`config.mk`:
```
export PLATFORM = ihp-sg13g2
export DESIGN_NAME = dht11_frame_rx
export DESIGN_NICKNAME = d
export VERILOG_FILES = /design/src/rtl/dht11_frame_rx.sv
export SDC_FILE = /design/constraint.sdc
export NUM_CORES = 1
export LEC_CHECK = 0
export BUFFER_PORTS_ARGS = -buffer_cell sg13g2_buf_2
export CORE_MARGIN = 20
export CORE_UTILIZATION = 64
export DETAILED_ROUTE_END_ITERATION = 16
export PLACE_DENSITY = 0.93
export SYNTH_ARGS = -nofsm -noshare
export SYNTH_HDL_FRONTEND = slang
export SYNTH_SLANG_ARGS = --single-unit
export TNS_END_PERCENT = 30
```
`constraint.sdc`:
```
create_clock -name clk -period 3.2 [get_ports clk]
set_clock_uncertainty 0.2 [all_clocks]
set_input_delay 0.96 -clock clk [delete_from_list [all_inputs] [get_ports clk]]
set_output_delay 0.96 -clock clk [all_outputs]
set_load 0.01 [all_outputs]
```
`src/rtl/dht11_frame_rx.sv`:
```
// DHT11 single-wire host receiver: start pulse, response/bit timing, 40-bit frame capture.
// Define DHT11_CHECKSUM_EN to reject frames whose checksum byte does not match.
module dht11_frame_rx #(
   parameter int CLK_MHZ        = 50,
   parameter int START_LOW_US   = 18000,
   parameter int TIMEOUT_US     = 200,
   parameter int BIT1_THRESH_US = 40
) (
   input  logic       clk,
   input  logic       rst,
   input  logic       start,
   input  logic       data,
   output logic       data_oe,
   output logic       busy,
   output logic       valid,
   output logic [7:0] hum_int,
   output logic [7:0] hum_dec,
   output logic [7:0] temp_int,
   output logic [7:0] temp_dec,
   output logic       err,
   output logic [1:0] err_code
);
   localparam int              PW        = (CLK_MHZ > 1) ? $clog2(CLK_MHZ) : 1;
   localparam logic [PW-1:0]   PRE_LAST  = PW'(CLK_MHZ - 1);
   localparam logic [14:0]     US_MAX    = 15'h7fff;
   localparam logic [14:0]     START_US  = 15'(START_LOW_US);
   localparam logic [14:0]     TMO_US    = 15'(TIMEOUT_US);
   localparam logic [14:0]     THRESH_US = 15'(BIT1_THRESH_US);

   typedef enum logic [2:0] {
      S_IDLE, S_START_LOW, S_WAIT_RESP, S_RESP_LOW,
      S_RESP_HIGH, S_BIT_LOW, S_BIT_HIGH, S_CHECK
   } state_t;

`ifdef DHT11_CHECKSUM_EN
   function automatic logic [7:0] checksum8(input logic [31:0] b);
      return b[31:24] + b[23:16] + b[15:8] + b[7:0];
   endfunction
`endif

   state_t        state_q, state_d;
   logic [1:0]    sync_q, sync_d;
   logic          prev_q, prev_d;
   logic [PW-1:0] pre_q, pre_d;
   logic [14:0]   us_q, us_d;
   logic [5:0]    bit_cnt_q, bit_cnt_d;
   logic [39:0]   shift_q, shift_d;
   logic [31:0]   bytes_q, bytes_d;
   logic          data_oe_q, data_oe_d;
   logic          busy_q, busy_d;
   logic          valid_q, valid_d;
   logic          err_q, err_d;
   logic [1:0]    err_code_q, err_code_d;

   logic          rise_s, fall_s, tick_s, tmo_s, frame_ok_s;
   logic [14:0]   us_now_s;

   // Next-state and next-output computation for the whole receiver.
   always_comb begin
      rise_s   = sync_q[1] & ~prev_q;
      fall_s   = ~sync_q[1] & prev_q;
      tick_s   = (pre_q == PRE_LAST);
      // Elapsed whole microseconds including the current cycle.
      us_now_s = (tick_s && (us_q != US_MAX)) ? us_q + 15'd1 : us_q;
      tmo_s    = (us_now_s >= TMO_US);
`ifdef DHT11_CHECKSUM_EN
      frame_ok_s = (shift_q[7:0] == checksum8(shift_q[39:8]));
`else
      frame_ok_s = 1'b1;
`endif

      sync_d     = {sync_q[0], data};
      prev_d     = sync_q[1];
      state_d    = state_q;
      pre_d      = tick_s ? '0 : pre_q + PW'(1);
      us_d       = us_now_s;
      bit_cnt_d  = bit_cnt_q;
      shift_d    = shift_q;
      bytes_d    = bytes_q;
      data_oe_d  = data_oe_q;
      busy_d     = busy_q;
      valid_d    = 1'b0;
      err_d      = 1'b0;
      err_code_d = err_code_q;

      case (state_q)
         S_IDLE: begin
            if (start) begin
               state_d    = S_START_LOW;
               data_oe_d  = 1'b1;
               busy_d     = 1'b1;
               err_code_d = 2'd0;
               bit_cnt_d  = 6'd0;
            end else begin
               data_oe_d = 1'b0;
            end
         end
         S_START_LOW: begin
            if (us_now_s == START_US) begin
               state_d   = S_WAIT_RESP;
               data_oe_d = 1'b0;
            end else begin
               data_oe_d = 1'b1;
            end
         end
         S_WAIT_RESP: begin
            if (fall_s) begin
               state_d = S_RESP_LOW;
            end else if (tmo_s) begin
               state_d    = S_IDLE;
               busy_d     = 1'b0;
               err_d      = 1'b1;
               err_code_d = 2'd1;
            end else begin
               state_d = S_WAIT_RESP;
            end
         end
         S_RESP_LOW, S_BIT_LOW: begin
            if (rise_s) begin
               state_d = (state_q == S_RESP_LOW) ? S_RESP_HIGH : S_BIT_HIGH;
            end else if (tmo_s) begin
               state_d    = S_IDLE;
               busy_d     = 1'b0;
               err_d      = 1'b1;
               err_code_d = 2'd3;
            end else begin
               state_d = state_q;
            end
         end
         S_RESP_HIGH: begin
            if (fall_s) begin
               state_d = S_BIT_LOW;
            end else if (tmo_s) begin
               state_d    = S_IDLE;
               busy_d     = 1'b0;
               err_d      = 1'b1;
               err_code_d = 2'd3;
            end else begin
               state_d = S_RESP_HIGH;
            end
         end
         S_BIT_HIGH: begin
            if (fall_s) begin
               shift_d   = {shift_q[38:0], (us_now_s > THRESH_US)};
               bit_cnt_d = bit_cnt_q + 6'd1;
               state_d   = (bit_cnt_q == 6'd39) ? S_CHECK : S_BIT_LOW;
            end else if (tmo_s) begin
               state_d    = S_IDLE;
               busy_d     = 1'b0;
               err_d      = 1'b1;
               err_code_d = 2'd3;
            end else begin
               state_d = S_BIT_HIGH;
            end
         end
         S_CHECK: begin
            state_d = S_IDLE;
            busy_d  = 1'b0;
            if (frame_ok_s) begin
               valid_d = 1'b1;
               bytes_d = shift_q[39:8];
            end else begin
               err_d      = 1'b1;
               err_code_d = 2'd2;
            end
         end
         default: begin
            state_d   = S_IDLE;
            busy_d    = 1'b0;
            data_oe_d = 1'b0;
         end
      endcase

      // The microsecond timebase restarts on every state entry.
      if (state_d != state_q) begin
         pre_d = '0;
         us_d  = 15'd0;
      end else begin
         us_d = us_now_s;
      end
   end

   // State and output registers; rst returns everything to idle values.
   always_ff @(posedge clk) begin
      if (rst) begin
         state_q    <= S_IDLE;
         sync_q     <= 2'b11;
         prev_q     <= 1'b1;
         pre_q      <= '0;
         us_q       <= 15'd0;
         bit_cnt_q  <= 6'd0;
         shift_q    <= 40'd0;
         bytes_q    <= 32'd0;
         data_oe_q  <= 1'b0;
         busy_q     <= 1'b0;
         valid_q    <= 1'b0;
         err_q      <= 1'b0;
         err_code_q <= 2'd0;
      end else begin
         state_q    <= state_d;
         sync_q     <= sync_d;
         prev_q     <= prev_d;
         pre_q      <= pre_d;
         us_q       <= us_d;
         bit_cnt_q  <= bit_cnt_d;
         shift_q    <= shift_d;
         bytes_q    <= bytes_d;
         data_oe_q  <= data_oe_d;
         busy_q     <= busy_d;
         valid_q    <= valid_d;
         err_q      <= err_d;
         err_code_q <= err_code_d;
      end
   end

   assign data_oe  = data_oe_q;
   assign busy     = busy_q;
   assign valid    = valid_q;
   assign err      = err_q;
   assign err_code = err_code_q;
   assign hum_int  = bytes_q[31:24];
   assign hum_dec  = bytes_q[23:16];
   assign temp_int = bytes_q[15:8];
   assign temp_dec = bytes_q[7:0];

endmodule

```
==> out/qor.yml, run 1 <==
drt:
  drc_errors: 0
  finalWirelength_um: 17500
  via_count: 4664
  wl_per_cell_um: 22.1
  wl_metal3_um: 6710
  drt-pass1-iter-count: 4
  drt_iter0_markers: 343
  ant_nets: 0
  dr_wl_metal4_um: 756
  wl_metal2_um: 10000
  viasPerCell: 5.90
  top_layer: "Metal4"
global_routing:
  grt_pass1_vias: 4575
  grt_pass1_wl_um: 29000
  grt.overflow.total: 0
  track_usage_pct: 8.72
  grt_start_max_net_pins: 17
  antenna_found_initial: 0
placed_design:
  gp_congestion: 0.519
  port_buffers: 41
  dp_hpwl_um: 13200
  preCtsSetupSlack_ns: 0.615
cts:
  cts.repair.resized: 0
  clkLatencyLatePin_ns: 0.34
  cts-buffers-inserted: 17
  cts_tree: "done"
  cts_max_path_buffers: 2
  htree_levels: 4
  cts_setup_buffers: 0
  clk_pin_slew_ns: 0.04
  postCtsHoldBufs: 0
  cts.sinks: 111
  clockRootBuffer: "buf_4"
synth:
  ys_ff_latch: 111
  ys.warnings.count: 1
  synth_top_flop_cell: "dfrbpq_1"
  synth_area_leaders: "dfrbpq_1, nand2_1, a21oi_1, buf_1, o21ai_1"
  netlist.area_leader.share_pct: 53.0
  synth_common_cells: "nand2_1, dfrbpq_1, a21oi_1"
  synth_most_common_cell: "nand2_1"
  seq_area_frac_synth_pct: 53.0
  synth_top_cell_by_area: "dfrbpq_1"
  synth_area_per_cell_um2: 16.3
  synth_cells: 631
  ys_types: 35
  synth_area_um2: 10300
timing:
  final_max_slew_viol_count: 0
  tns_ns: 0
  drv_fanout: 1
  finalCritPeriodShare_pct: 83.8
  post-route-min-period_ns: 2.68
  hold_ws_ns: 0.0904
  setup_violations: 0
  rsz0062_at_grt: "false"
  max_freq_mhz: 373
  worst_slew_pin_slew_ns: 0.505
  hold_violations: 0
  fin_ws_ns: 0.518
  slew_headroom_pct: 79.9
min_path:
  worst_hold_path.endpoint: "sync_q[1]"
  hold_depth: 1
  min_from: "sync_q[0]"
  hp-class: "register to register"
pwr:
  total_power_mw: 2.67
  p_per_area_nw_per_um2: 230
  p_leak_nw: 293
  peakVddDrop_v: 0.00399
floorplan:
  die_w_um: 167
  taps: 0
  io_pins: 42
  die-height_um: 167
  design.core.area_um2: 15300
  initial_utilization_pct: 67.3
  die_area_um2: 27800
  fp-row-count: 32
outcome:
  outcome: "finished, violations left"
  violations: "max-fanout violations"
finish:
  area_growth_pct: 13.0
  fin_nets: 796
  diodes: 0
  drive_gt1_share_pct: 10.7
  fillers: 633
  post-route-util_pct: 76.0
critical_path:
  cp-start-kind: "register"
  arrival_ns: 2.69
  worstPathRequired_ns: 3.21
  crit_type: "register to register"
  cp_max_fo: 8
  rr_worst_depth: 8
  cp-end-kind: "register"
  r2r_slack_ns: 0.52
  rr_endpoint: "us_q[8]"
  reg2reg_from: "us_q[4]"
job:
  drv_cap: 0
-- how the worst max path moves through the flow --
stage	from	to
floorplan	rst	us_q[9]
global placement	start	us_q[1]
detailed placement	start	us_q[14]
CTS	us_q[4]	us_q[2]
global route	us_q[4]	us_q[8]
finish	us_q[4]	us_q[8]
-- power breakdown --
group	switching (mW)	total [mW]	internal (mW)
Clock	0.316	0.694	0.378
Combinational	0.0574	0.0790	0.0215
Sequential	0.00879	1.90	1.89
-- state kept, by name (all words and copies together) (netlist names) --
name / count
bytes_q: 32
prev_q: 1
err: 1
state_q: 3
valid: 1
pre_q: 6
shift_q: 40
err_code: 2
sync_q: 2
data_oe: 1
us_q: 15
bit_cnt_q: 6
busy: 1
-- critical path, stage by stage, from the launching register on --
cell	delay [ns]
dfrbpq_1	0.26
and3_1	0.25
nand4_1	0.31
or4_1	0.28
a22oi_1	0.16
nand3_1	0.21
o21ai_1	0.46
buf_1	0.31
a21oi_2	0.10
-- per-stage QoR --
stage / instance area (um2) / cells
floorplan: 11100 / 741
global placement: 11200 / 773
detailed placement: 11200 / 773
CTS: 11600 / 791
global route: 11600 / 791
finish: 11600 / 791
-- layout make-up --
| class | count | area, um2 | area share [%] |
|---|---|---|---|
| flip-flops and latches | 111 | 5440 | 46.9 |
| multi-input cells | 455 | 4200 | 36.2 |
| tie cells | 111 | 806 | 6.94 |
| repair buffers | 88 | 717 | 6.18 |
| clock buffers | 17 | 392 | 3.38 |
| inverters | 8 | 43.5 | 0.375 |
| clock inverters | 1 | 5.44 | 0.0469 |
-- metal layers --
| layer | GRT usage, % | vias to the layer above |
|---|---|---|
| Metal1 | - | 2423 |
| Metal3 | 11.6 | 172 |
| Metal5 | 0 | - |
| Metal2 | 24.6 | 2069 |
| Metal4 | 0.226 | 0 |
-- placed cells by master (no fill, tap or decap), drive strengths merged --
master | netlist | routed
nand2b | 6 | 6
nor2 | 31 | 31
a21oi | 108 | 108
and2 | 14 | 14
nand3b | 7 | 7
a22oi | 1 | 1
or4 | 4 | 4
tiehi | 1 | 111
a221oi | 5 | 5
inv | 8 | 9
nor3 | 9 | 9
or2 | 7 | 7
a21o | 4 | 4
nor4 | 3 | 3
dfrbpq | 111 | 111
xnor2 | 9 | 9
nand4 | 8 | 8
nor2b | 7 | 7
or3 | 3 | 3
buf | 56 | 105
mux2 | 2 | 2
xor2 | 9 | 9
and3 | 8 | 8
and4 | 5 | 5
nand2 | 158 | 158
o21ai | 33 | 33
nand3 | 14 | 14
-- kinds of logic (layout without fill, tap and decap cells) --
logic type / count (synthesis) / in the layout / share of synthesized area (%)
other: 1 / 111 / 0.0707
multiplexers: 2 / 2 / 0.371
XOR/XNOR: 18 / 18 / 2.54
buffers and inverters: 64 / 114 / 6.06
flip-flops: 111 / 111 / 53.0
AND/OR/NAND/NOR: 284 / 284 / 23.2
AO/OA/AOI/OAI: 151 / 151 / 14.8
(Power assumes the default switching activity.)
==> run 2: changes to the inputs <==
--- a/config.mk
+++ b/config.mk
@@ -7,9 +7,9 @@
 export LEC_CHECK = 0
 export BUFFER_PORTS_ARGS = -buffer_cell sg13g2_buf_2
 export CORE_MARGIN = 20
-export CORE_UTILIZATION = 64
+export CORE_UTILIZATION = 54
 export DETAILED_ROUTE_END_ITERATION = 16
-export PLACE_DENSITY = 0.93
+export PLACE_DENSITY = 0.84
 export SYNTH_ARGS = -nofsm -noshare
 export SYNTH_HDL_FRONTEND = slang
 export SYNTH_SLANG_ARGS = --single-unit
==> constraint.sdc (replaced) <==
create_clock -name clk -period 2.27 [get_ports clk]
set_clock_uncertainty 0.2 [all_clocks]
set_input_delay 0.681 -clock clk [delete_from_list [all_inputs] [get_ports clk]]
set_output_delay 0.681 -clock clk [all_outputs]
set_load 0.01 [all_outputs]
==> run 2 against run 1 <==
Against the previous run: the run still ends with max-fanout violations unresolved; non-clock buffer count is 14 higher; clock power is 41% higher; sequential power is 41% higher; via count is 2.1% lower; register-to-register slack worse by 0.43 ns; worst hold slack better by 0.0063 ns; total power is 41% higher; cell count is 1.8% higher; cell area is 1.1% higher; critical path depth stayed put; maximum frequency is 23% higher.
==> out/qor.yml, run 2 (synthesis gave the netlist of run 1 again) <==
drt:
  drt-pass1-iter-count: 4
  drc_errors: 0
  viasPerCell: 5.67
  finalWirelength_um: 16700
  wl_metal3_um: 6760
  ant_nets: 0
  via_count: 4566
  drt_iter0_markers: 206
  dr_wl_metal4_um: 401
  wl_per_cell_um: 20.8
  wl_metal2_um: 9570
global_routing:
  grt_pass1_vias: 4620
  track_usage_pct: 7.35
  grt_start_max_net_pins: 17
  grt_pass1_wl_um: 27800
  grt.overflow.total: 0
  antenna_found_initial: 0
finish:
  area_growth_pct: 14.2
  fin_nets: 810
  final_common_cell: "nand2_1"
  fin_area_um2: 11700
  post-route-util_pct: 64.6
  fillers: 922
  largest_register: "shift_q"
  largest_register_ffs: 40
  drive_gt1_share_pct: 10.9
  top_regs: "shift_q (40), bytes_q (32), us_q (15)"
  diodes: 0
  stdcell_count: 805
  final_cell_mix: "nand2_1, dfrbpq_1, tiehi, a21oi_1, buf_1"
timing:
  worst_slew_pin_slew_ns: 0.425
  tns_ns: 0
  setup_violations: 0
  rsz0062_at_grt: "false"
  finalCritPeriodShare_pct: 96.1
  hold_ws_ns: 0.0967
  final_max_slew_viol_count: 0
  hold_violations: 0
  fin_ws_ns: 0.0891
  post-route-min-period_ns: 2.18
  max_freq_mhz: 459
  slew_headroom_pct: 83.0
  drv_fanout: 1
floorplan:
  io_pins: 42
  initial_utilization_pct: 56.5
  taps: 0
  design.core.area_um2: 18200
  die-height_um: 178
  die_w_um: 178
  die_area_um2: 31700
  fp-row-count: 35
min_path:
  hp-class: "register to register"
critical_path:
  reg2reg_from: "us_q[4]"
  cp-end-kind: "register"
  worstPathRequired_ns: 2.28
  crit_type: "register to register"
  cp_max_fo: 8
  rr_worst_depth: 8
  r2r_slack_ns: 0.09
  cp-start-kind: "register"
  critPathCapture: "us_q[8]"
  rr_endpoint: "us_q[8]"
  arrival_ns: 2.19
  crit_start: "us_q[4]"
placed_design:
  gp_congestion: 0.471
  dp_hpwl_um: 13300
  port_buffers: 41
  post-place-cells: 787
  placed_area_um2: 11300
  preCtsSetupSlack_ns: 0.157
pwr:
  p_per_area_nw_per_um2: 321
  peakVddDrop_v: 0.00322
  total_power_mw: 3.76
  p_leak_nw: 454
cts:
  htree_levels: 4
  cts.repair.resized: 0
  cts.sinks: 111
  cts_setup_buffers: 0
  clkLatencyLatePin_ns: 0.34
  postCtsHoldBufs: 0
  cts_max_path_buffers: 2
  cts-buffers-inserted: 17
  clockRootBuffer: "buf_4"
  clk_pin_slew_ns: 0.04
  cts_tree: "done"
job:
  drv_cap: 0
outcome:
  outcome: "finished, violations left"
  violations: "max-fanout violations"
==> run 2: worst max-delay path, cell delays in order (launching register included) <==
cell	delay [ns]
dfrbpq_1	0.26
and3_1	0.17
nand4_1	0.27
or4_1	0.29
a22oi_1	0.18
nand3_1	0.15
o21ai_1	0.26
buf_4	0.22
a21oi_2	0.06
==> run 2: how the worst min path moves through the flow <==
| stage | end | depth (start not counted) | from | slack, ns |
|---|---|---|---|---|
| floorplan | sync_q[1] | 1 | sync_q[0] | 0.07 |
| global placement | sync_q[1] | 1 | sync_q[0] | 0.07 |
| detailed placement | bytes_q[24] | 2 | bytes_q[24] | 0.09 |
| CTS | bytes_q[24] | 2 | bytes_q[24] | 0.10 |
| global route | shift_q[7] | 2 | shift_q[6] | 0.11 |
| finish | bytes_q[24] | 2 | bytes_q[24] | 0.1 |
==> run 2: per-layer routing <==
layer   vias to the layer above  GRT usage, %  share of wire (%)
Metal1                     2445             -                  -
Metal2                     2013          19.5                 57
Metal3                      106          10.9                 40
Metal4                        2        0.0433                2.4
Metal5                        -             0              0.054
==> run 2: layout make-up <==
cell class | count | area, um2 | share of cell area (%)
sequential | 111 | 5440 | 46.4
multi-input combinational | 455 | 4200 | 35.8
timing repair buffer | 102 | 844 | 7.19
tie | 111 | 806 | 6.87
clock buffer | 17 | 392 | 3.34
inverter | 8 | 43.5 | 0.371
clock inverter | 1 | 5.44 | 0.0464
==> run 2: power by group <==
group	internal (mW)	switching [mW]
sequential	2.66	0.0119
combinational	0.0319	0.0808
clock	0.534	0.447
total	3.22	0.539
==> run 3: changes to the inputs <==
--- a/config.mk
+++ b/config.mk
@@ -9,6 +9,7 @@
 export CORE_MARGIN = 20
 export CORE_UTILIZATION = 54
 export DETAILED_ROUTE_END_ITERATION = 16
+export MAX_ROUTING_LAYER = Metal4
 export PLACE_DENSITY = 0.84
 export SYNTH_ARGS = -nofsm -noshare
 export SYNTH_HDL_FRONTEND = slang
==> run 3 against run 2 <==
Against the previous run: the flow still finishes with violations (max-fanout violations); sequential share of layout area stayed put; flip-flop and latch count stayed put; via count is 0.59% lower; sequential power hardly changed; routed wire length stayed put; cell area stayed put; setup slack worse by 0.0059 ns; total power hardly changed; critical endpoint unchanged; largest power group unchanged; highest routed layer is now Metal4.
==> out/qor.yml, run 3 (synthesis gave the netlist of run 1 again) <==
placed_design:
  post-place-cells: 787
  gp_congestion: 0.578
  dp_hpwl_um: 13300
  port_buffers: 41
drt:
  ant_nets: 0
  finalWirelength_um: 16700
  wl_metal3_um: 6740
  drc_errors: 0
  wl_metal2_um: 9440
  drt-pass1-iter-count: 5
  wl_per_cell_um: 20.8
  via_count: 4539
  drt_iter0_markers: 206
  dr_wl_metal4_um: 564
  viasPerCell: 5.64
min_path:
  hold_depth: 2
  min_from: "bytes_q[24]"
  worst_hold_path.endpoint: "bytes_q[24]"
  hp-class: "register to register"
pwr:
  p_clk_share_pct: 26.0
  switching_share_pct: 14.3
  peakVddDrop_v: 0.00322
  p_per_area_nw_per_um2: 321
  pwr-share-seq_pct: 71.0
  comb_power_share_pct: 3.0
  p_switching_mw: 0.538
  total_power_mw: 3.76
  p_leak_nw: 454
  p_int_mw: 3.22
critical_path:
  r2r_slack_ns: 0.08
  rr_worst_depth: 8
  crit_type: "register to register"
  worstPathRequired_ns: 2.28
  reg2reg_from: "us_q[4]"
  arrival_ns: 2.20
  crit_start: "us_q[4]"
  cp-end-kind: "register"
  rr_endpoint: "us_q[8]"
  cp-start-kind: "register"
  cp_max_fo: 8
cts:
  cts-buffers-inserted: 17
  htree_levels: 4
  cts_max_path_buffers: 2
  clk_pin_slew_ns: 0.04
  cts_tree: "done"
  cts.sinks: 111
  clockRootBuffer: "buf_4"
  postCtsHoldBufs: 0
  clkLatencyLatePin_ns: 0.34
  cts_setup_buffers: 0
  cts.repair.resized: 0
global_routing:
  track_usage_pct: 10.2
  antenna_found_initial: 0
  grt.overflow.total: 0
  grt_start_max_net_pins: 17
  grt_pass1_vias: 4653
  grt_pass1_wl_um: 27900
timing:
  drv_fanout: 1
  hold_violations: 0
  slew_headroom_pct: 83.6
  post-route-min-period_ns: 2.19
  worst_slew_pin_slew_ns: 0.410
  final_max_slew_viol_count: 0
  tns_ns: 0
  max_freq_mhz: 457
  finalCritPeriodShare_pct: 96.3
  setup_violations: 0
  rsz0062_at_grt: "false"
outcome:
  outcome: "finished, violations left"
  violations: "max-fanout violations"
finish:
  final_common_cell: "nand2_1"
  drive_gt1_share_pct: 10.9
  diodes: 0
  top_regs: "shift_q (40), bytes_q (32), us_q (15)"
  stdcell_count: 805
  final_cell_mix: "nand2_1, dfrbpq_1, tiehi, a21oi_1, buf_1"
  fin_nets: 810
  area_growth_pct: 14.2
  largest_register_ffs: 40
  largest_register: "shift_q"
  fillers: 922
floorplan:
  design.core.area_um2: 18200
  die_area_um2: 31700
  die-height_um: 178
  die_w_um: 178
  initial_utilization_pct: 56.5
  fp-row-count: 35
  taps: 0
  io_pins: 42
job:
  drv_cap: 0
==> run 3: cell counts in the layout (fill, tap and decap cells not counted) <==
No cell type changed its count.
==> run 3: area by class of cell <==
type | instances | area [um2] | share of cell area, %
inverter | 8 | 43.5 | 0.371
sequential | 111 | 5440 | 46.4
timing repair buffer | 102 | 844 | 7.19
clock buffer | 17 | 392 | 3.34
clock inverter | 1 | 5.44 | 0.0464
tie | 111 | 806 | 6.87
multi-input combinational | 455 | 4200 | 35.8
==> run 3: power groups by stage <==
| stage | Combinational, mW | Clock, mW | Sequential, mW |
|---|---|---|---|
| 6_report | 0.113 | 0.980 | 2.67 |
| 3_5_place_dp | 0.108 | 0 | 2.70 |
| 5_1_grt | 0.127 | 1.07 | 2.67 |
| 2_1_floorplan | 0.0874 | 0 | 2.70 |
| 3_3_place_gp | 0.105 | 0 | 2.70 |
| 4_1_cts | 0.109 | 1.01 | 2.67 |
==> run 3: worst max-delay path by stage <==
stage	to	cells after the start
final	us_q[8]	8
after global routing	pre_q[2]	8
after CTS	us_q[5]	8
after detailed placement	us_q[1]	8
after global placement	pre_q[4]	8
after floorplan	us_q[9]	10
==> run 3: metrics by stage <==
step	setup slack, ns	hold WS, ns	instance area, um2	util (%)
finish	0.0832	0.0954	11700	64.6
global route	0.00146	0.113	11700	64.6
CTS	0.136	0.101	11700	64.6
detailed placement	0.157	0.0906	11300	62.4
global placement	0.151	0.0750	11300	62.4
floorplan	0.284	0.0665	11100	-
==> run 3: metal layers <==
layer	global-route usage (%)	share of wire, %	vias to the layer above
Metal5	-	0	-
Metal4	0.0433	3.4	0
Metal3	10.8	40	105
Metal2	19.6	56	1990
Metal1	-	-	2444
==> run 3: worst max-delay path, cell delays in order (launching register included) <==
cell and delay (ns):
dfrbpq_1 0.26, and3_1 0.17, nand4_1 0.27, or4_1 0.29, a22oi_1 0.18, nand3_1 0.15
o21ai_1 0.26, buf_4 0.22, a21oi_2 0.06
